Note: the PDK is modified. The flow below ran on IHP SG13G2 with a modified .lib file, in which the cells' delays, pin capacitances and power were randomly rescaled. The results are therefore not those of the original IHP SG13G2. The other PDK files (.lef, .gds, wire RC) are unchanged.

`config.mk`:
```
export PLATFORM = ihp-sg13g2
export DESIGN_NAME = demux_stream_flat
export DESIGN_NICKNAME = d
export VERILOG_FILES = /design/src/rtl/demux_pkg.sv /design/src/rtl/demux_stream_if.sv /design/src/rtl/demux_slot.sv /design/src/rtl/demux_stream.sv /design/src/flat_wrapper.sv
export SDC_FILE = /design/constraint.sdc
export NUM_CORES = 1
export LEC_CHECK = 0
export BUFFER_PORTS_ARGS = -buffer_cell sg13g2_buf_4
export CAP_MARGIN = 10
export CELL_PAD_IN_SITES_DETAIL_PLACEMENT = 1
export CELL_PAD_IN_SITES_GLOBAL_PLACEMENT = 1
export CORE_ASPECT_RATIO = 1.1
export CORE_MARGIN = 22
export CORE_UTILIZATION = 32
export DETAILED_ROUTE_END_ITERATION = 6
export GPL_ROUTABILITY_DRIVEN = 0
export LIB_FILES = /design/modified/sg13g2_stdcell_typ_1p20V_25C.lib
export PLACE_DENSITY_LB_ADDON = 0.1
export SYNTH_ARGS = -nofsm -noshare
export SYNTH_HDL_FRONTEND = slang
export SYNTH_SLANG_ARGS = --single-unit
```
`constraint.sdc`:
```
create_clock -name clk -period 2.7 [get_ports clk]
set_input_delay 0.27 -clock clk [delete_from_list [all_inputs] [get_ports clk]]
set_output_delay 0.27 -clock clk [all_outputs]
set_load 0.005 [all_outputs]
```
`src/rtl/demux_pkg.sv`:
```
`default_nettype none
// ============================================================================
// Module   : demux_pkg
// Brief    : Shared defaults, route classification and drop-counter helper
//            for the registered 1-to-N stream demultiplexer.
// Revision : 1.0 - initial release
// ============================================================================
package demux_pkg;

    localparam int c_DEFAULT_WIDTH  = 8;
    localparam int c_DEFAULT_NUM_CH = 7;
    localparam int c_DEFAULT_SEL_W  = 3;
    localparam int c_DEFAULT_CNT_W  = 8;

    typedef enum logic [1:0] {
        ROUTE_UNICAST = 2'd0,
        ROUTE_DROP    = 2'd1,
        ROUTE_BCAST   = 2'd2
    } route_e;

    // Saturating increment for a counter of 'width' bits (width < 32).
    function automatic logic [31:0] sat_inc(input logic [31:0] value, input int width);
        logic [31:0] max_val;
        max_val = (32'd1 << width) - 32'd1;
        return (value >= max_val) ? value : value + 32'd1;
    endfunction

endpackage
`default_nettype wire

```
`src/rtl/demux_stream_if.sv`:
```
`default_nettype none
// ============================================================================
// Module   : demux_stream_if
// Brief    : Producer-side and consumer-side handshake bundle of demux_stream.
// Revision : 1.0 - initial release
// ============================================================================
interface demux_stream_if
    import demux_pkg::*;
#(
    parameter int WIDTH  = c_DEFAULT_WIDTH,
    parameter int NUM_CH = c_DEFAULT_NUM_CH,
    parameter int SEL_W  = c_DEFAULT_SEL_W,
    parameter int CNT_W  = c_DEFAULT_CNT_W
);
    logic                    in_valid;
    logic                    in_ready;
    logic [WIDTH-1:0]        in_data;
    logic [SEL_W-1:0]        in_sel;
    logic                    in_bcast;
    logic [NUM_CH-1:0]       out_valid;
    logic [NUM_CH-1:0]       out_ready;
    logic [NUM_CH*WIDTH-1:0] out_data;
    logic [CNT_W-1:0]        drop_cnt;
    logic                    busy;

    modport master (
        output in_valid, in_data, in_sel, in_bcast, out_ready,
        input  in_ready, out_valid, out_data, drop_cnt, busy
    );

    modport slave (
        input  in_valid, in_data, in_sel, in_bcast, out_ready,
        output in_ready, out_valid, out_data, drop_cnt, busy
    );
endinterface
`default_nettype wire

```
`src/rtl/demux_slot.sv`:
```
`default_nettype none
// ============================================================================
// Module   : demux_slot
// Brief    : One-entry output register for a single demux channel.
// Revision : 1.0 - initial release
// ============================================================================
module demux_slot #(
    parameter int WIDTH = 8
) (
    input  wire logic             clk,
    input  wire logic             rst,
    input  wire logic             i_load,
    input  wire logic [WIDTH-1:0] i_data,
    input  wire logic             i_ready,
    output logic                  o_valid,
    output logic [WIDTH-1:0]      o_data,
    output logic                  o_free
);
    logic             r_full_q;
    logic             w_full_d;
    logic [WIDTH-1:0] r_data_q;
    logic [WIDTH-1:0] w_data_d;

    always_comb begin
        w_full_d = r_full_q;
        w_data_d = r_data_q;
        // A load wins over a drain so a streaming channel stays full.
        if (i_load) begin
            w_full_d = 1'b1;
            w_data_d = i_data;
        end else if (i_ready) begin
            w_full_d = 1'b0;
        end
    end

    always_ff @(posedge clk or posedge rst) begin
        if (rst) begin
            r_full_q <= 1'b0;
            r_data_q <= '0;
        end else begin
            r_full_q <= w_full_d;
            r_data_q <= w_data_d;
        end
    end

    assign o_valid = r_full_q;
    assign o_data  = r_data_q;
    assign o_free  = !r_full_q || i_ready;

endmodule
`default_nettype wire

```
`src/rtl/demux_stream.sv`:
```
`default_nettype none
// ============================================================================
// Module   : demux_stream
// Brief    : Registered 1-to-NUM_CH stream demux with broadcast, per-channel
//            handshake and a saturating counter of out-of-range beats.
// Revision : 1.0 - initial release
// ============================================================================
module demux_stream
    import demux_pkg::*;
#(
    parameter int WIDTH  = c_DEFAULT_WIDTH,
    parameter int NUM_CH = c_DEFAULT_NUM_CH,
    parameter int SEL_W  = c_DEFAULT_SEL_W,
    parameter int CNT_W  = c_DEFAULT_CNT_W
) (
    input  wire logic     clk,
    input  wire logic     rst,
    demux_stream_if.slave bus
);
    localparam logic [SEL_W:0] c_NUM_CH = (SEL_W+1)'(NUM_CH);

    logic [NUM_CH-1:0]       w_free;
    logic [NUM_CH-1:0]       w_load;
    logic [NUM_CH-1:0]       w_valid;
    logic [NUM_CH*WIDTH-1:0] w_data;
    route_e                  w_route;
    logic                    w_sel_free;
    logic                    w_ready;
    logic                    w_accept;
    logic [CNT_W-1:0]        r_drop_cnt_q;
    logic [CNT_W-1:0]        w_drop_cnt_d;

    always_comb begin
        w_route = ROUTE_UNICAST;
        if (bus.in_bcast) begin
            w_route = ROUTE_BCAST;
        end else if ({1'b0, bus.in_sel} >= c_NUM_CH) begin
            w_route = ROUTE_DROP;
        end

        // Explicit scan keeps out-of-range selects from indexing past w_free.
        w_sel_free = 1'b0;
        for (int i = 0; i < NUM_CH; i++) begin
            if (bus.in_sel == SEL_W'(i)) begin
                w_sel_free = w_free[i];
            end
        end

        case (w_route)
            ROUTE_BCAST: w_ready = &w_free;
            ROUTE_DROP:  w_ready = 1'b1;
            default:     w_ready = w_sel_free;
        endcase

        w_accept = bus.in_valid && w_ready;

        w_load = '0;
        for (int i = 0; i < NUM_CH; i++) begin
            w_load[i] = w_accept && ((w_route == ROUTE_BCAST) ||
                        ((w_route == ROUTE_UNICAST) && (bus.in_sel == SEL_W'(i))));
        end

        w_drop_cnt_d = r_drop_cnt_q;
        if (w_accept && (w_route == ROUTE_DROP)) begin
            w_drop_cnt_d = CNT_W'(sat_inc(32'(r_drop_cnt_q), CNT_W));
        end
    end

    always_ff @(posedge clk or posedge rst) begin
        if (rst) begin
            r_drop_cnt_q <= '0;
        end else begin
            r_drop_cnt_q <= w_drop_cnt_d;
        end
    end

    for (genvar i = 0; i < NUM_CH; i++) begin : g_slot
        demux_slot #(
            .WIDTH (WIDTH)
        ) u_slot (
            .clk     (clk),
            .rst     (rst),
            .i_load  (w_load[i]),
            .i_data  (bus.in_data),
            .i_ready (bus.out_ready[i]),
            .o_valid (w_valid[i]),
            .o_data  (w_data[i*WIDTH +: WIDTH]),
            .o_free  (w_free[i])
        );
    end

    assign bus.in_ready  = w_ready;
    assign bus.out_valid = w_valid;
    assign bus.out_data  = w_data;
    assign bus.drop_cnt  = r_drop_cnt_q;
    assign bus.busy      = |w_valid;

endmodule
`default_nettype wire

```
`src/flat_wrapper.sv`:
```
// flat-port wrapper written by rule: the top's interface ports become plain ports
module demux_stream_flat import demux_pkg::*;
#(
    parameter int WIDTH  = c_DEFAULT_WIDTH,
    parameter int NUM_CH = c_DEFAULT_NUM_CH,
    parameter int SEL_W  = c_DEFAULT_SEL_W,
    parameter int CNT_W  = c_DEFAULT_CNT_W
)
  (clk, rst, bus_in_valid, bus_in_data, bus_in_sel, bus_in_bcast, bus_out_ready, bus_in_ready, bus_out_valid, bus_out_data, bus_drop_cnt, bus_busy);
  demux_stream_if #(.WIDTH(WIDTH), .NUM_CH(NUM_CH), .SEL_W(SEL_W), .CNT_W(CNT_W)) bus_i ();
  input  wire logic clk;
  input  wire logic rst;
  input wire logic [$bits(bus_i.in_valid)-1:0] bus_in_valid;
  input wire logic [$bits(bus_i.in_data)-1:0] bus_in_data;
  input wire logic [$bits(bus_i.in_sel)-1:0] bus_in_sel;
  input wire logic [$bits(bus_i.in_bcast)-1:0] bus_in_bcast;
  input wire logic [$bits(bus_i.out_ready)-1:0] bus_out_ready;
  output wire logic [$bits(bus_i.in_ready)-1:0] bus_in_ready;
  output wire logic [$bits(bus_i.out_valid)-1:0] bus_out_valid;
  output wire logic [$bits(bus_i.out_data)-1:0] bus_out_data;
  output wire logic [$bits(bus_i.drop_cnt)-1:0] bus_drop_cnt;
  output wire logic [$bits(bus_i.busy)-1:0] bus_busy;
  assign bus_i.in_valid = bus_in_valid;
  assign bus_i.in_data = bus_in_data;
  assign bus_i.in_sel = bus_in_sel;
  assign bus_i.in_bcast = bus_in_bcast;
  assign bus_i.out_ready = bus_out_ready;
  assign bus_in_ready = bus_i.in_ready;
  assign bus_out_valid = bus_i.out_valid;
  assign bus_out_data = bus_i.out_data;
  assign bus_drop_cnt = bus_i.drop_cnt;
  assign bus_busy = bus_i.busy;
  demux_stream #(.WIDTH(WIDTH), .NUM_CH(NUM_CH), .SEL_W(SEL_W), .CNT_W(CNT_W)) u_core (.clk(clk), .rst(rst), .bus(bus_i));
endmodule
```
`ihp-sg13g2_excerpts/config.mk`:
```
# From ihp-sg13g2/config.mk (excerpt)
# A value set with ?= is a default, which the design's own settings replace.
export DONT_USE_CELLS += \
sg13g2_lgcp_1 \
sg13g2_sighold \
sg13g2_slgcp_1 \
sg13g2_dfrbp_2
export IO_PLACER_V ?= Metal2
export IO_PLACER_H ?= Metal3
export CORE_MARGIN ?= 17.5
export PLACE_DENSITY ?= 0.65
export MIN_ROUTING_LAYER    ?= Metal2
export MAX_ROUTING_LAYER    ?= Metal5
```
`ihp-sg13g2_excerpts/tech.lef`:
```
# From ihp-sg13g2/lef/sg13g2_tech.lef (excerpt)
LAYER Metal2
  TYPE ROUTING ;
  DIRECTION VERTICAL ;
  PITCH 0.48 ;
  WIDTH 0.20 ;
END Metal2
LAYER Metal3
  TYPE ROUTING ;
  DIRECTION HORIZONTAL ;
  PITCH 0.42 ;
  WIDTH 0.20 ;
END Metal3
LAYER Metal4
  TYPE ROUTING ;
  DIRECTION VERTICAL ;
  PITCH 0.48 ;
  WIDTH 0.20 ;
END Metal4
LAYER Metal5
  TYPE ROUTING ;
  DIRECTION HORIZONTAL ;
  PITCH 0.42 ;
  WIDTH 0.20 ;
END Metal5
# From ihp-sg13g2/lef/sg13g2_stdcell.lef (excerpt)
SITE CoreSite
  CLASS CORE ;
  SIZE 0.48 BY 3.78 ;
END CoreSite
```
`ihp-sg13g2_excerpts/setRC.tcl`:
```
# From ihp-sg13g2/setRC.tcl (excerpt)
# kohm/um and pF/um, for estimates until the routed wires are extracted.
set_layer_rc -layer Metal2 -resistance 2.53519E-03 -capacitance 1.69121E-04
set_layer_rc -layer Metal3 -resistance 1.54329E-03 -capacitance 1.82832E-04
set_layer_rc -layer Metal4 -resistance 6.31424E-04 -capacitance 1.66454E-04
set_layer_rc -layer Metal5 -resistance 6.84051E-04 -capacitance 8.57431E-05
set_wire_rc -signal -resistance 2.07259E-03 -capacitance 1.73072E-04
set_wire_rc -clock -resistance 2.48603E-03 -capacitance 1.44812E-04
```
`ihp-sg13g2_excerpts/modified/cells.lib`:
```
/* Modified .lib (not the original IHP SG13G2 values) */
/* An excerpt, not the whole library; the values are the modified ones that the flow read. It holds,
   for a selection of cell families, the type with the most total area after synthesis of the first
   run. Some cells of the worst setup path after layout of the first run are included. Some of that
   path's arcs have their delay table, with only the index points near the path's slews and loads.
   Of an arc's conditions, only those that set its delay on the path are kept. Further tables are
   examples, with their first few index points only. Other cells, attributes and tables are omitted.
   */
/* /design/modified/sg13g2_stdcell_typ_1p20V_25C.lib (modified) */
library (sg13g2_stdcell_typ_1p20V_25C) {
  delay_model : table_lookup;
  capacitive_load_unit (1,pf);
  leakage_power_unit : "1pW";
  time_unit : "1ns";
  voltage_unit : "1V";
  nom_voltage : 1.2;
  power_lut_template (POWER_7x7ds1) {
    variable_1 : input_transition_time;
    variable_2 : total_output_net_capacitance;
  }
  lu_table_template (TIMING_DELAY_7x7ds1) {
    variable_1 : input_net_transition;
    variable_2 : total_output_net_capacitance;
  }
  power_lut_template (passive_POWER_7x1ds1) {
    variable_1 : input_transition_time;
  }
  cell (sg13g2_a221oi_1) {
    area : 14.5152;
    cell_leakage_power : 282.562;
    pin (Y) {
      direction : "output";
      function : "!((A1*A2)+(B1*B2)+C1)";
      timing () {
        related_pin : "B1";
        timing_sense : negative_unate;
        timing_type : combinational;
        when : "(A1 * !A2 * B2 * !C1)";
        cell_rise (TIMING_DELAY_7x7ds1) {
          index_1 ("0.0966, 0.174");
          index_2 ("0.039, 0.0648, 0.108");
          values ( \
            "0.426974, 0.636528, 0.986424", \
            "0.451183, 0.66106, 1.01145" \
          );
        }
      }
    }
    pin (A1) {
      direction : "input";
      capacitance : 0.00290722;
      rise_capacitance : 0.00288242;
      fall_capacitance : 0.00293201;
    }
    pin (A2) {
      direction : "input";
      capacitance : 0.00294242;
      rise_capacitance : 0.00298974;
      fall_capacitance : 0.00289511;
    }
    pin (B1) {
      direction : "input";
      capacitance : 0.00286604;
      rise_capacitance : 0.00285789;
      fall_capacitance : 0.00287419;
    }
    pin (B2) {
      direction : "input";
      capacitance : 0.00296018;
      rise_capacitance : 0.00302354;
      fall_capacitance : 0.00289682;
    }
    pin (C1) {
      direction : "input";
      capacitance : 0.00279878;
      rise_capacitance : 0.0028747;
      fall_capacitance : 0.00272286;
    }
  }
  cell (sg13g2_and2_2) {
    area : 10.8864;
    cell_leakage_power : 216.63;
    pin (X) {
      direction : "output";
      function : "(A*B)";
      timing () {
        related_pin : "A";
        timing_sense : positive_unate;
        timing_type : combinational;
        cell_rise (TIMING_DELAY_7x7ds1) {
          index_1 ("0.0186, 0.0966");
          index_2 ("0.001, 0.0468");
          values ( \
            "0.0525316, 0.10234", \
            "0.0758029, 0.12615" \
          );
        }
      }
    }
    pin (A) {
      direction : "input";
      capacitance : 0.00274173;
      rise_capacitance : 0.00274605;
      fall_capacitance : 0.0027374;
    }
    pin (B) {
      direction : "input";
      capacitance : 0.00275748;
      rise_capacitance : 0.00282032;
      fall_capacitance : 0.00269463;
    }
  }
  cell (sg13g2_buf_1) {
    area : 7.2576;
    pin (X) {
      direction : "output";
      function : "A";
      timing () {
        related_pin : "A";
        timing_sense : positive_unate;
        timing_type : combinational;
        cell_rise (TIMING_DELAY_7x7ds1) {
          index_1 ("0.3294, 0.6408");
          index_2 ("0.0234, 0.039");
          values ( \
            "0.214866, 0.260957", \
            "0.263948, 0.309644" \
          );
        }
      }
    }
    pin (A) {
      direction : "input";
      capacitance : 0.00192388;
      rise_capacitance : 0.00194882;
      fall_capacitance : 0.00189894;
    }
  }
  cell (sg13g2_buf_4) {
    area : 14.5152;
    cell_leakage_power : 725.311;
    pin (X) {
      direction : "output";
      function : "A";
      internal_power () {
        related_pin : "A";
        rise_power (POWER_7x7ds1) {
          index_1 ("0.0186, 0.0966, 0.174");
          index_2 ("0.001, 0.0936, 0.156");
          values ( \
            "0.0256521, 0.0281846, 0.0283862", \
            "0.0252763, 0.0270424, 0.0274789", \
            "0.0256709, 0.0266812, 0.0269526" \
          );
        }
      }
    }
    pin (A) {
      direction : "input";
      capacitance : 0.00314683;
      rise_capacitance : 0.00328032;
      fall_capacitance : 0.00301334;
    }
  }
  cell (sg13g2_dfrbpq_1) {
    area : 48.9888;
    cell_leakage_power : 801.51;
    pin (Q) {
      direction : "output";
      function : "IQ";
      timing () {
        related_pin : "CLK";
        timing_sense : non_unate;
        timing_type : rising_edge;
        cell_fall (TIMING_DELAY_7x7ds1) {
          index_1 ("0.0186, 0.0966");
          index_2 ("0.001, 0.0234");
          values ( \
            "0.115714, 0.156838", \
            "0.143921, 0.18514" \
          );
        }
      }
    }
    pin (CLK) {
      direction : "input";
      capacitance : 0.00254811;
      rise_capacitance : 0.0027318;
      fall_capacitance : 0.00233379;
      internal_power () {
        rise_power (passive_POWER_7x1ds1) {
          index_1 ("0.0186, 0.0966");
          values ( \
            "0.0132562, 0.0127926" \
          );
        }
      }
    }
    pin (D) {
      direction : "input";
      capacitance : 0.00130605;
      rise_capacitance : 0.00129677;
      fall_capacitance : 0.00131534;
    }
    pin (RESET_B) {
      direction : "input";
      capacitance : 0.00467973;
      rise_capacitance : 0.00468886;
      fall_capacitance : 0.00467211;
    }
    ff (IQ,IQN) {
      clear : "RESET_B'";
      clocked_on : "CLK";
      next_state : "D";
    }
  }
  cell (sg13g2_inv_1) {
    area : 5.4432;
    cell_leakage_power : 78.124;
    pin (Y) {
      direction : "output";
      function : "!(A)";
      timing () {
        related_pin : "A";
        timing_sense : negative_unate;
        timing_type : combinational;
        cell_rise (TIMING_DELAY_7x7ds1) {
          index_1 ("0.0186, 0.0966, 0.174");
          index_2 ("0.001, 0.0234, 0.039");
          values ( \
            "0.0162461, 0.0670686, 0.101228", \
            "0.0314684, 0.100629, 0.13615", \
            "0.0390728, 0.127214, 0.166877" \
          );
        }
      }
    }
    pin (A) {
      direction : "input";
      capacitance : 0.00298215;
      rise_capacitance : 0.00303597;
      fall_capacitance : 0.00292834;
    }
  }
  cell (sg13g2_mux2_1) {
    area : 18.144;
    cell_leakage_power : 408.923;
    pin (X) {
      direction : "output";
      function : "(!S*A0)+(S*A1)";
      timing () {
        related_pin : "S";
        timing_sense : negative_unate;
        timing_type : combinational;
        when : "(A0 * !A1)";
        cell_fall (TIMING_DELAY_7x7ds1) {
          index_1 ("0.0966, 0.174, 0.3294");
          index_2 ("0.001, 0.0234");
          values ( \
            "0.125554, 0.173738", \
            "0.141084, 0.189182", \
            "0.163361, 0.211527" \
          );
        }
      }
      internal_power () {
        related_pin : "S";
        rise_power (POWER_7x7ds1) {
          index_1 ("0.0186, 0.0966, 0.174");
          index_2 ("0.001, 0.0234");
          values ( \
            "0.00825986, 0.00860621", \
            "0.00817674, 0.00850552", \
            "0.00814835, 0.0084127" \
          );
        }
      }
    }
    pin (A0) {
      direction : "input";
      capacitance : 0.00250249;
      rise_capacitance : 0.00254071;
      fall_capacitance : 0.00246427;
    }
    pin (A1) {
      direction : "input";
      capacitance : 0.00259615;
      rise_capacitance : 0.00263421;
      fall_capacitance : 0.00255809;
    }
    pin (S) {
      direction : "input";
      capacitance : 0.00454528;
      rise_capacitance : 0.00458693;
      fall_capacitance : 0.00450363;
    }
  }
  cell (sg13g2_nand2_2) {
    area : 10.8864;
    pin (Y) {
      direction : "output";
      function : "!(A*B)";
      timing () {
        related_pin : "A";
        timing_sense : negative_unate;
        timing_type : combinational;
        cell_fall (TIMING_DELAY_7x7ds1) {
          index_1 ("0.0966, 0.174, 0.3294");
          index_2 ("0.001, 0.0468, 0.078");
          values ( \
            "0.039418, 0.137607, 0.192125", \
            "0.0489721, 0.166733, 0.224595", \
            "0.0618318, 0.212558, 0.280199" \
          );
        }
      }
    }
    pin (A) {
      direction : "input";
      capacitance : 0.00581528;
      rise_capacitance : 0.00591159;
      fall_capacitance : 0.00571899;
    }
    pin (B) {
      direction : "input";
      capacitance : 0.00594166;
      rise_capacitance : 0.0061904;
      fall_capacitance : 0.00569291;
    }
  }
  cell (sg13g2_nand2b_1) {
    area : 9.072;
    cell_leakage_power : 271.384;
    pin (Y) {
      direction : "output";
      function : "!(!A_N*B)";
    }
    pin (A_N) {
      direction : "input";
      capacitance : 0.00233187;
      rise_capacitance : 0.00236298;
      fall_capacitance : 0.00230075;
    }
    pin (B) {
      direction : "input";
      capacitance : 0.00314638;
      rise_capacitance : 0.00326946;
      fall_capacitance : 0.00302332;
    }
  }
  cell (sg13g2_nor2b_1) {
    area : 9.072;
    pin (Y) {
      direction : "output";
      function : "!(A+!B_N)";
      timing () {
        related_pin : "B_N";
        timing_sense : positive_unate;
        timing_type : combinational;
        cell_fall (TIMING_DELAY_7x7ds1) {
          index_1 ("0.0186, 0.0966, 0.174");
          index_2 ("0.001, 0.0234");
          values ( \
            "0.0506787, 0.0971103", \
            "0.0793985, 0.126846", \
            "0.0972264, 0.145517" \
          );
        }
      }
    }
    pin (A) {
      direction : "input";
      capacitance : 0.00263113;
      rise_capacitance : 0.00269764;
      fall_capacitance : 0.00256462;
    }
    pin (B_N) {
      direction : "input";
      capacitance : 0.00203934;
      rise_capacitance : 0.00206652;
      fall_capacitance : 0.00201217;
    }
  }
  cell (sg13g2_nor3_1) {
    area : 9.072;
    cell_leakage_power : 145.479;
    pin (Y) {
      direction : "output";
      function : "!(A+B+C)";
    }
    pin (A) {
      direction : "input";
      capacitance : 0.00270988;
      rise_capacitance : 0.00267312;
      fall_capacitance : 0.00274664;
    }
    pin (B) {
      direction : "input";
      capacitance : 0.00272003;
      rise_capacitance : 0.00271139;
      fall_capacitance : 0.00272869;
    }
    pin (C) {
      direction : "input";
      capacitance : 0.00260888;
      rise_capacitance : 0.00267856;
      fall_capacitance : 0.00253921;
    }
  }
  cell (sg13g2_o21ai_1) {
    area : 9.072;
    cell_leakage_power : 267.21;
    pin (Y) {
      direction : "output";
      function : "!((A1+A2)*B1)";
      timing () {
        related_pin : "A1";
        timing_sense : negative_unate;
        timing_type : combinational;
        cell_rise (TIMING_DELAY_7x7ds1) {
          index_1 ("0.0186, 0.0966");
          index_2 ("0.001, 0.0234");
          values ( \
            "0.0541416, 0.181138", \
            "0.0772321, 0.207386" \
          );
        }
      }
    }
    pin (A1) {
      direction : "input";
      capacitance : 0.0032704;
      rise_capacitance : 0.00336025;
      fall_capacitance : 0.00318055;
    }
    pin (A2) {
      direction : "input";
      capacitance : 0.00324038;
      rise_capacitance : 0.00342171;
      fall_capacitance : 0.00305905;
    }
    pin (B1) {
      direction : "input";
      capacitance : 0.00311334;
      rise_capacitance : 0.00320063;
      fall_capacitance : 0.00302605;
    }
  }
  cell (sg13g2_or2_1) {
    area : 9.072;
    cell_leakage_power : 119.491;
    pin (X) {
      direction : "output";
      function : "(A+B)";
      timing () {
        related_pin : "A";
        timing_sense : positive_unate;
        timing_type : combinational;
        cell_rise (TIMING_DELAY_7x7ds1) {
          index_1 ("0.0186, 0.0966, 0.174");
          index_2 ("0.001, 0.0234, 0.039");
          values ( \
            "0.0512937, 0.11133, 0.150854", \
            "0.0851127, 0.145625, 0.185198", \
            "0.106922, 0.168226, 0.207761" \
          );
        }
      }
    }
    pin (A) {
      direction : "input";
      capacitance : 0.00249344;
      rise_capacitance : 0.00248389;
      fall_capacitance : 0.00250297;
    }
    pin (B) {
      direction : "input";
      capacitance : 0.00232009;
      rise_capacitance : 0.00237245;
      fall_capacitance : 0.00226772;
    }
  }
  cell (sg13g2_xnor2_1) {
    area : 14.5152;
    cell_leakage_power : 249.302;
    pin (Y) {
      direction : "output";
      function : "!(A^B)";
      timing () {
        related_pin : "A";
        timing_sense : non_unate;
        timing_type : combinational;
        cell_rise (TIMING_DELAY_7x7ds1) {
          index_1 ("0.0186, 0.0966");
          index_2 ("0.001, 0.0234");
          values ( \
            "0.0402531, 0.137947", \
            "0.060634, 0.161751" \
          );
        }
      }
    }
    pin (A) {
      direction : "input";
      capacitance : 0.0053407;
      rise_capacitance : 0.00537223;
      fall_capacitance : 0.00530917;
    }
    pin (B) {
      direction : "input";
      capacitance : 0.00483389;
      rise_capacitance : 0.00485413;
      fall_capacitance : 0.00481366;
    }
  }
}
```
(results with the modified .lib)
# The excerpt's cells in the synthesized netlist of the first run
# synth_cells_by_type
lib_cell	n	total_area_um2
dfrbpq_1	71	3478.2
mux2_1	57	1034.2
buf_4	10	145.2
a221oi_1	8	116.1
xnor2_1	5	72.6
nand2b_1	7	63.5
nor3_1	7	63.5
or2_1	7	63.5
nor2b_1	6	54.4
buf_1	7	50.8
o21ai_1	5	45.4
inv_1	4	21.8
and2_2	1	10.9
nand2_2	1	10.9
types not in the excerpt (16)	34	408.2
all cells	230	5639.1

# Worst setup path after layout of the first run, arc by arc
# Extracted parasitics: loads include the wires, and delays are computed at the effective capacitance, not at the whole load.
# layout_path_start
kind	register -> register
launch_clk_at_ns	0.3296
# layout_path_arcs
lib_cell	arc	edge_in_out	wire_delay_in_ns	in_slew_ns	fanout	load_pF	arc_delay_ns	t_out_ns
dfrbpq_1	CLK -> Q	rise -> fall	0.0000	0.0330	3	0.0104	0.1382	0.4678
nor2b_1	B_N -> Y	fall -> fall	0.0001	0.0304	3	0.0224	0.0993	0.5671
nor4_1	B -> Y	fall -> rise	0.0002	0.0689	1	0.0072	0.1736	0.7410
nand2_2	A -> Y	rise -> fall	0.0001	0.1524	8	0.0394	0.1396	0.8806
a221oi_1	B1 -> Y	fall -> rise	0.0009	0.1222	5	0.0445	0.4791	1.3606
buf_1	A -> X	rise -> rise	0.0005	0.5518	5	0.0295	0.2677	1.6288
mux2_1	S -> X	rise -> fall	0.0002	0.1372	1	0.0026	0.1372	1.7663
# layout_path_end
t_arrival_ns	1.7663
t_required_ns	2.9452
path_slack_ns	1.1789

(results with the modified .lib)
==> summary.txt, run 1 <==
Outcome
  – Status: complete, but fails checks
  – Failing checks: fanout limit

Worst setup path
  – Worst r2r dst: u_core.g_slot[5].u_slot.o_data[4]
  – CP endpoint: u_core.g_slot[5].u_slot.o_data[4]
  – CP required: 2950 ps
  – CP arrival: approximately 1800 ps
  – Crit path kind: flop to flop
  – Reg2Reg Depth: 6
  – Startpoint types: flop
  – CP max-delay cell: a221oi_1
  – Max FO, Critical Path: 8
  – Critical path startpoint: u_core.g_slot[5].u_slot.o_valid
  – CP cell instances: nor2b_1 > nor4_1 > nand2_2 > a221oi_1 > buf_1 > mux2_1
  – Reg2reg start: u_core.g_slot[5].u_slot.o_valid
  – Worst path max stage delay: 480 ps
  – Worst reg-to-reg setup slack: 1180 ps
  – Critical path endpoint category: flop

GRT
  – GRT Total Usage: under 10%
  – Pin count of the biggest net entering global routing: 17
  – Initial antenna violation count: 0
  – Number of global-route vias before repair: approximately 2,500
  – GRT Residual Overflow: 0
  – First-pass GRT wire length: 19.6 mm

Detailed routing
  – DR DRC count: 0
  – Routed length on Metal2: 6.88 mm
  – Antenna-violating nets left: 0
  – Metal4 wire len: about 36 um
  – 1st-pass router iterations: 5
  – Via/cell ratio: 6.10
  – Wire length per cell: 37.3 um
  – 1st-iter DRT viols: 58
  – Final Routed Wirelength: 13.1 mm
  – Vias: about 2,100
  – Metal3 wire len: 6.23 mm

CTS
  – Setup Buffers After CTS: 0
  – Clock Tree Buf Depth: 2
  – Worst-skew pair later-pin latency: 330 ps
  – H-tree depth: 4
  – Clk root buf: buf_4
  – CTS sink cnt: 71
  – Count of hold-fix buffers inserted at cts: 0
  – CTS tree: built
  – TritonCTS buffer count: 17
  – Resize count post-CTS: 0
  – Reg clk slew, reported paths: 30 ps

Floorplan
  – Die Footprint: 31,300 um^2
  – Placement Rows: 36
  – Io pins: 95
  – Die height: 183 um
  – Core area: 17,200 um^2
  – Tap cells: 0
  – Die Width: roughly 170 um
  – Initial Utilization: 32.8%

Pwr
  – Pwr Density: roughly 550 nW/um^2
  – Max rail drop VDD: 4.11 mV
  – Lkg Pwr: roughly 1100 nW

Cells and area
  – N_diodes: 0
  – Filler cells: 1,089
  – Most frequent cells in the layout: buf_4 (95), dfrbpq_1 (71), mux2_1 (57), buf_1 (22), buf_8 (16)
  – Fin cells: 352
  – FF+latch area: 3480 um^2
  – Most common cell after layout, fill and taps aside: buf_4
  – Nets: 367
  – Area occupied by multi-input gates: 1870 um^2
  – Synth-to-layout area growth: 30.1%
  – Share of layout cells above drive strength 1: 34.1%

Placement
  – Placed cell count: 326
  – HPWL after DPL: slightly above 10 mm
  – I/O Buffers: 94

Flow run
  – Max-Cap Viols: 0

Yosys
  – Yosys reg bits: 71
  – Synth area leaders: dfrbpq_1 (62%), mux2_1 (18%), buf_4 (2.6%)
  – Synth warn: 1
  – Syn nets: 252
  – Synthesized area: 5640 um^2
  – Syn avg cell area: 24.5 um^2
  – Top cell type by total area after synthesis: dfrbpq_1
  – Top cell type's share of synthesized area: 61.7%
  – Synth unique cells: 30
  – Sequential area share after synthesis: 61.7%
  – Syn Inst Count: 230

Timing
  – Crit path time final: between 1500 and 2000 ps
  – Clock skew: ~3.8 ps
  – Pins over their slew limit: 0
  – Setup TNS Final: 0 ps
  – Final Hold Fails: 0
  – Final number of setup-violating endpoints: 0
  – Max-fanout violation count: 1
  – RSZ-0062 raised after global routing: false
  – Fmax: 0.657 GHz
  – Worst slew pin tran: 552 ps
  – Slew HR: 78.0%
  – Final worst-path cycle share: 56.3%

Min path
  – Hold path startpoint: bus_in_data[1]
  – Hold Path Class: input port to flop
-- report_power, final --
part           switching, W  internal (W)  total [W]
registers          0.000128       0.00218    0.00231
clock network      0.000275      0.000651   0.000927
logic              0.000213      0.000595   0.000808
-- registers in the layout, summed over array words and instances, names as in the netlist --
| signal | flops |
|---|---|
| u_core.g_slot.u_slot.o_data | 56 |
| u_core.bus.drop_cnt | 8 |
| u_core.g_slot.u_slot.o_valid | 7 |
-- worst max-delay path, delay by kind of cell (launching register included) --
family          cells  cell delay (ps)
mux                 1              140
simple gates        3              410
compound gates      1              480
flops               1              140
buf+inv             1              270
-- kinds of logic after synthesis --
| kind of cell | synth area share, % |
|---|---|
| AO/OA/AOI/OAI | 4.09 |
| flip-flops | 61.7 |
| multiplexers | 18.3 |
| XOR/XNOR | 1.54 |
| buffers and inverters | 5.24 |
| AND/OR/NAND/NOR | 9.11 |
-- final cells by class --
cell class | count | area share [%]
Clock buffer | 17 | 5.34
Clock inverter | 9 | 0.668
Inverter | 5 | 0.396
Multi-Input combinational cell | 134 | 25.4
Sequential cell | 71 | 47.4
Timing Repair Buffer | 116 | 20.8
-- worst min-delay path by stage --
| stage | end | slack (ps) | cells after the start |
|---|---|---|---|
| 2_1_floorplan | u_core.bus.drop_cnt[5] | 200 | 1 |
| 3_3_place_gp | u_core.bus.drop_cnt[4] | 200 | 1 |
| 3_5_place_dp | u_core.bus.drop_cnt[5] | 210 | 1 |
| 4_1_cts | u_core.g_slot[5].u_slot.o_data[6] | 100 | 2 |
| 5_1_grt | u_core.g_slot[0].u_slot.o_data[1] | 80 | 2 |
| 6_report | u_core.g_slot[0].u_slot.o_data[1] | 120 | 2 |
-- synthesized netlist by cell type, drive strengths merged --
master	n
nor2	2
xnor2	5
a221oi	8
nand3b	2
o21ai	5
buf	20
dfrbpq	71
and2	1
nor4	6
a21o	2
nand3	2
nand2	8
or2	7
nand4	2
a22oi	1
nand2b	7
a21oi	3
nor2b	8
inv	5
mux2	57
xor2	1
nor3	7
-- per-stage QoR --
step	area, um^2	total power (W)	worst slack [ps]	util [%]	hold WS (ps)
6_report	7340	0.00404	1180	42.7	121
5_1_grt	7340	0.00420	1070	42.7	77.1
4_1_cts	7340	0.00410	1150	42.7	105
3_5_place_dp	6900	0.00316	923	40.1	211
3_3_place_gp	6900	0.00316	980	40.1	204
2_1_floorplan	5640	0.00255	1410	-	202
-- routing by layer --
layer   vias up  track usage [%]  part of all wire, %
Metal3        6             10.1                   47
Metal5        -                0                    0
Metal2     1039             13.7                   52
Metal4        0                0                 0.27
Metal1     1103                -                    -
Note: power is estimated with default switching activity, not from simulation.
==> inputs of run 2 (changes only) <==
- ABC_AREA: default -> 1
- clock period: 2.7 -> 1.5 ns (I/O delays scaled with it)
(results with the modified .lib)
==> run 2 against run 1 <==
Compared with the run above: the flow still finishes with violations (fanout limit); hold slack got worse by 79 ps; utilization is 0.74 points higher; sequential cell count stayed put; power up 110%; critical path depth is 3 higher; combinational power increased by 88%; critical endpoint is now u_core.g_slot[4].u_slot.o_data[2].
==> summary.txt, run 2 <==
CTS
  – CTS sink cnt: 71 (unchanged)
  – Worst-skew pair later-pin latency: 290 ps (-40 ps)
  – Clk root buf: buf_8
  – Clock Tree Buf Depth: 2 (unchanged)
  – CTS tree: built
  – Resize count post-CTS: 0 (unchanged)
  – H-tree depth: 4 (unchanged)
  – Setup Buffers After CTS: 0 (unchanged)
  – Reg clk slew, reported paths: 30 ps (about the same)
  – TritonCTS buffer count: 17 (unchanged)
  – Count of hold-fix buffers inserted at cts: 0 (unchanged)

Timing
  – Pins over their slew limit: 0 (unchanged)
  – Final hold slack: 41.6 ps (-79.1 ps)
  – Worst slew pin tran: 247 ps (-305 ps)
  – Slew HR: 90.2% (+12 points)
  – Fmax: 0.805 GHz (+22%)
  – Final worst-path cycle share: 82.8% (+26 points)
  – Final Hold Fails: 0 (unchanged)
  – Clock skew: 2.03 ps (-1.79 ps)
  – Max-fanout violation count: 1 (unchanged)
  – RSZ-0062 raised after global routing: false
  – Crit path time final: 1240 ps (-279 ps)
  – Final number of setup-violating endpoints: 0 (unchanged)
  – Setup TNS Final: 0 ps (unchanged)

Yosys
  – Synth warn: 1 (unchanged)
  – Yosys reg bits: 71 (unchanged)
  – Syn avg cell area: 16.5 um^2 (-33%)
  – Top cell type by total area after synthesis: dfrbpq_1
  – Main synth FF type: dfrbpq_1
  – Cell types with the highest counts after synthesis: nand2_1 (143), dfrbpq_1 (71), nand3_1 (71)
  – Synthesized area: 6300 um^2 (+12%)
  – Syn nets: 403 (+60%)
  – Syn Inst Count: 381 (+66%)
  – Most frequent cell after synthesis: nand2_1
  – Top cell type's share of synthesized area: 55.2% (-6.5 points)
  – Synth unique cells: 24 (-20%)
  – Synth area leaders: dfrbpq_1 (55%), nand2_1 (16%), nand3_1 (10%)
  – Sequential area share after synthesis: 55.2% (-6.5 points)

Detailed routing
  – DR DRC count: 0 (unchanged)
  – Wire length per cell: 31.4 um (-16%)
  – Via/cell ratio: 5.71 (-6.4%)
  – Final Routed Wirelength: 16.3 mm (+24%)
  – Metal4 wire len: 215 um (+500%)
  – Routed length on Metal2: 8.88 mm (+29%)
  – Antenna-violating nets left: 0 (unchanged)
  – 1st-iter DRT viols: 101 (+74%)
  – 1st-pass router iterations: 4 (-1)
  – Vias: 2,963 (+38%)
  – Metal3 wire len: 7.19 mm (+15%)

Pwr
  – Pwr Density: 1030 nW/um^2 (+86%)
  – Lkg Pwr: 1210 nW (+8.5%)
  – Max rail drop VDD: 29.3 mV (+610%)
  – Overall power: 0.00854 W (+110%)

Cells and area
  – N_diodes: 0 (unchanged)
  – Synth-to-layout area growth: 32.2%
  – Max reg flops: 56 (unchanged)
  – Most frequent cells in the layout: nand2_1 (143), buf_4 (94), nand3_1 (71), dfrbpq_1 (71), buf_1 (35)
  – Most common cell after layout, fill and taps aside: nand2_1
  – Post-Layout Inst Area: 8330 um^2 (+14%)
  – Nets: 534 (+46%)
  – Share of layout cells above drive strength 1: 25.2% (-8.9 points)

Floorplan
  – Placement Rows: 38 (+5.6%)
  – Die height: 191 um (+4.3%)
  – Initial Utilization: 32.9% (about the same)
  – Die Width: 178 um (+4.2%)
  – Tap cells: 0 (unchanged)
  – Core area: 19,200 um^2 (+12%)
  – Die Footprint: 34,000 um^2 (+8.7%)
  – Io pins: 95 (unchanged)

Min path
  – Hold Path Class: input port to flop
  – Hold Path Stages: 3 (+1)
  – Hold path startpoint: bus_in_data[7]
  – Hold Path End: u_core.g_slot[2].u_slot.o_data[7]

Worst setup path
  – CP required: 1700 ps (-1250 ps)
  – Reg2Reg Depth: 9 (+3)
  – Worst reg-to-reg setup slack: 260 ps (-920 ps)
  – Crit path kind: flop to flop
  – Max FO, Critical Path: 8 (unchanged)
  – Worst r2r dst: u_core.g_slot[4].u_slot.o_data[2]
  – Reg2reg start: u_core.g_slot[3].u_slot.o_valid
  – Critical path endpoint category: flop
  – Startpoint types: flop
  – CP arrival: 1440 ps (-330 ps)

GRT
  – GRT Residual Overflow: 0 (unchanged)
  – First-pass GRT wire length: 24.9 mm (+27%)
  – Pin count of the biggest net entering global routing: 17 (unchanged)
  – Number of global-route vias before repair: 3,334 (+31%)
  – Initial antenna violation count: 0 (unchanged)
  – GRT Total Usage: 6.73% (+0.87 points)

Placement
  – Dpl cell area: 7530 um^2 (+9.2%)
  – HPWL after DPL: 12.7 mm (+23%)
  – I/O Buffers: 94 (unchanged)

Outcome
  – Status: complete, but fails checks
  – Failing checks: fanout limit

Flow run
  – Max-Cap Viols: 0 (unchanged)
-- run 2: area by class of cell --
| cell class | instances | area (um^2) |
|---|---|---|
| clock buffer | 17 | 749 |
| multi-input combinational | 273 | 2290 |
| fill | 1326 | 10800 |
| clock inverter | 9 | 49.0 |
| timing repair buffer | 137 | 1690 |
| inverter | 12 | 72.6 |
| sequential | 71 | 3480 |
-- run 2: cells by family after synthesis --
group           Yosys count  synth area share, %
simple gates            264                 34.4
flops                    71                 55.2
buf+inv                  37                 8.44
xor+xnor                  7                 1.61
compound gates            2                0.346
-- run 2: where the power goes --
part | internal (W) | switching [W]
clock | 0.00230 | 0.000629
sequential | 0.00388 | 0.000207
combinational | 0.000997 | 0.000522
-- run 2: routing by layer --
metal / vias to the layer above / part of all wire (%) / track usage [%]
Metal1: 1558 / - / -
Metal4: 0 / 1.3 / 0
Metal3: 20 / 44 / 10.6
Metal5: - / 0 / 0
Metal2: 1385 / 55 / 17.1
-- run 2: worst max path at each step --
stage                                          startpoint                           endpoint  depth (start not counted)
final                     u_core.g_slot[3].u_slot.o_valid  u_core.g_slot[4].u_slot.o_data[2]                          9
after global routing      u_core.g_slot[3].u_slot.o_valid  u_core.g_slot[3].u_slot.o_data[3]                          9
after CTS                 u_core.g_slot[3].u_slot.o_valid  u_core.g_slot[4].u_slot.o_data[2]                          9
after detailed placement                 bus_out_ready[3]  u_core.g_slot[4].u_slot.o_data[2]                         10
after global placement                      bus_in_sel[0]  u_core.g_slot[3].u_slot.o_data[3]                         11
after floorplan                                       rst             u_core.bus.drop_cnt[0]                          1
-- run 2: critical path: stages, from the launching register on --
cell      delay (ps)
dfrbpq_1         140
nand2b_1          70
nand2_1           50
nor3_1           120
a21oi_1          120
nor3_2           210
buf_2            190
buf_1            150
nand3_1           80
nand2_1           40
-- run 2: stage by stage --
step                setup slack [ps]  util (%)  instances
floorplan                        335         -        381
global placement                 185      39.3        493
detailed placement               160      39.3        493
CTS                              244      43.4        519
global route                     121      43.4        519
finish                           258      43.4        519
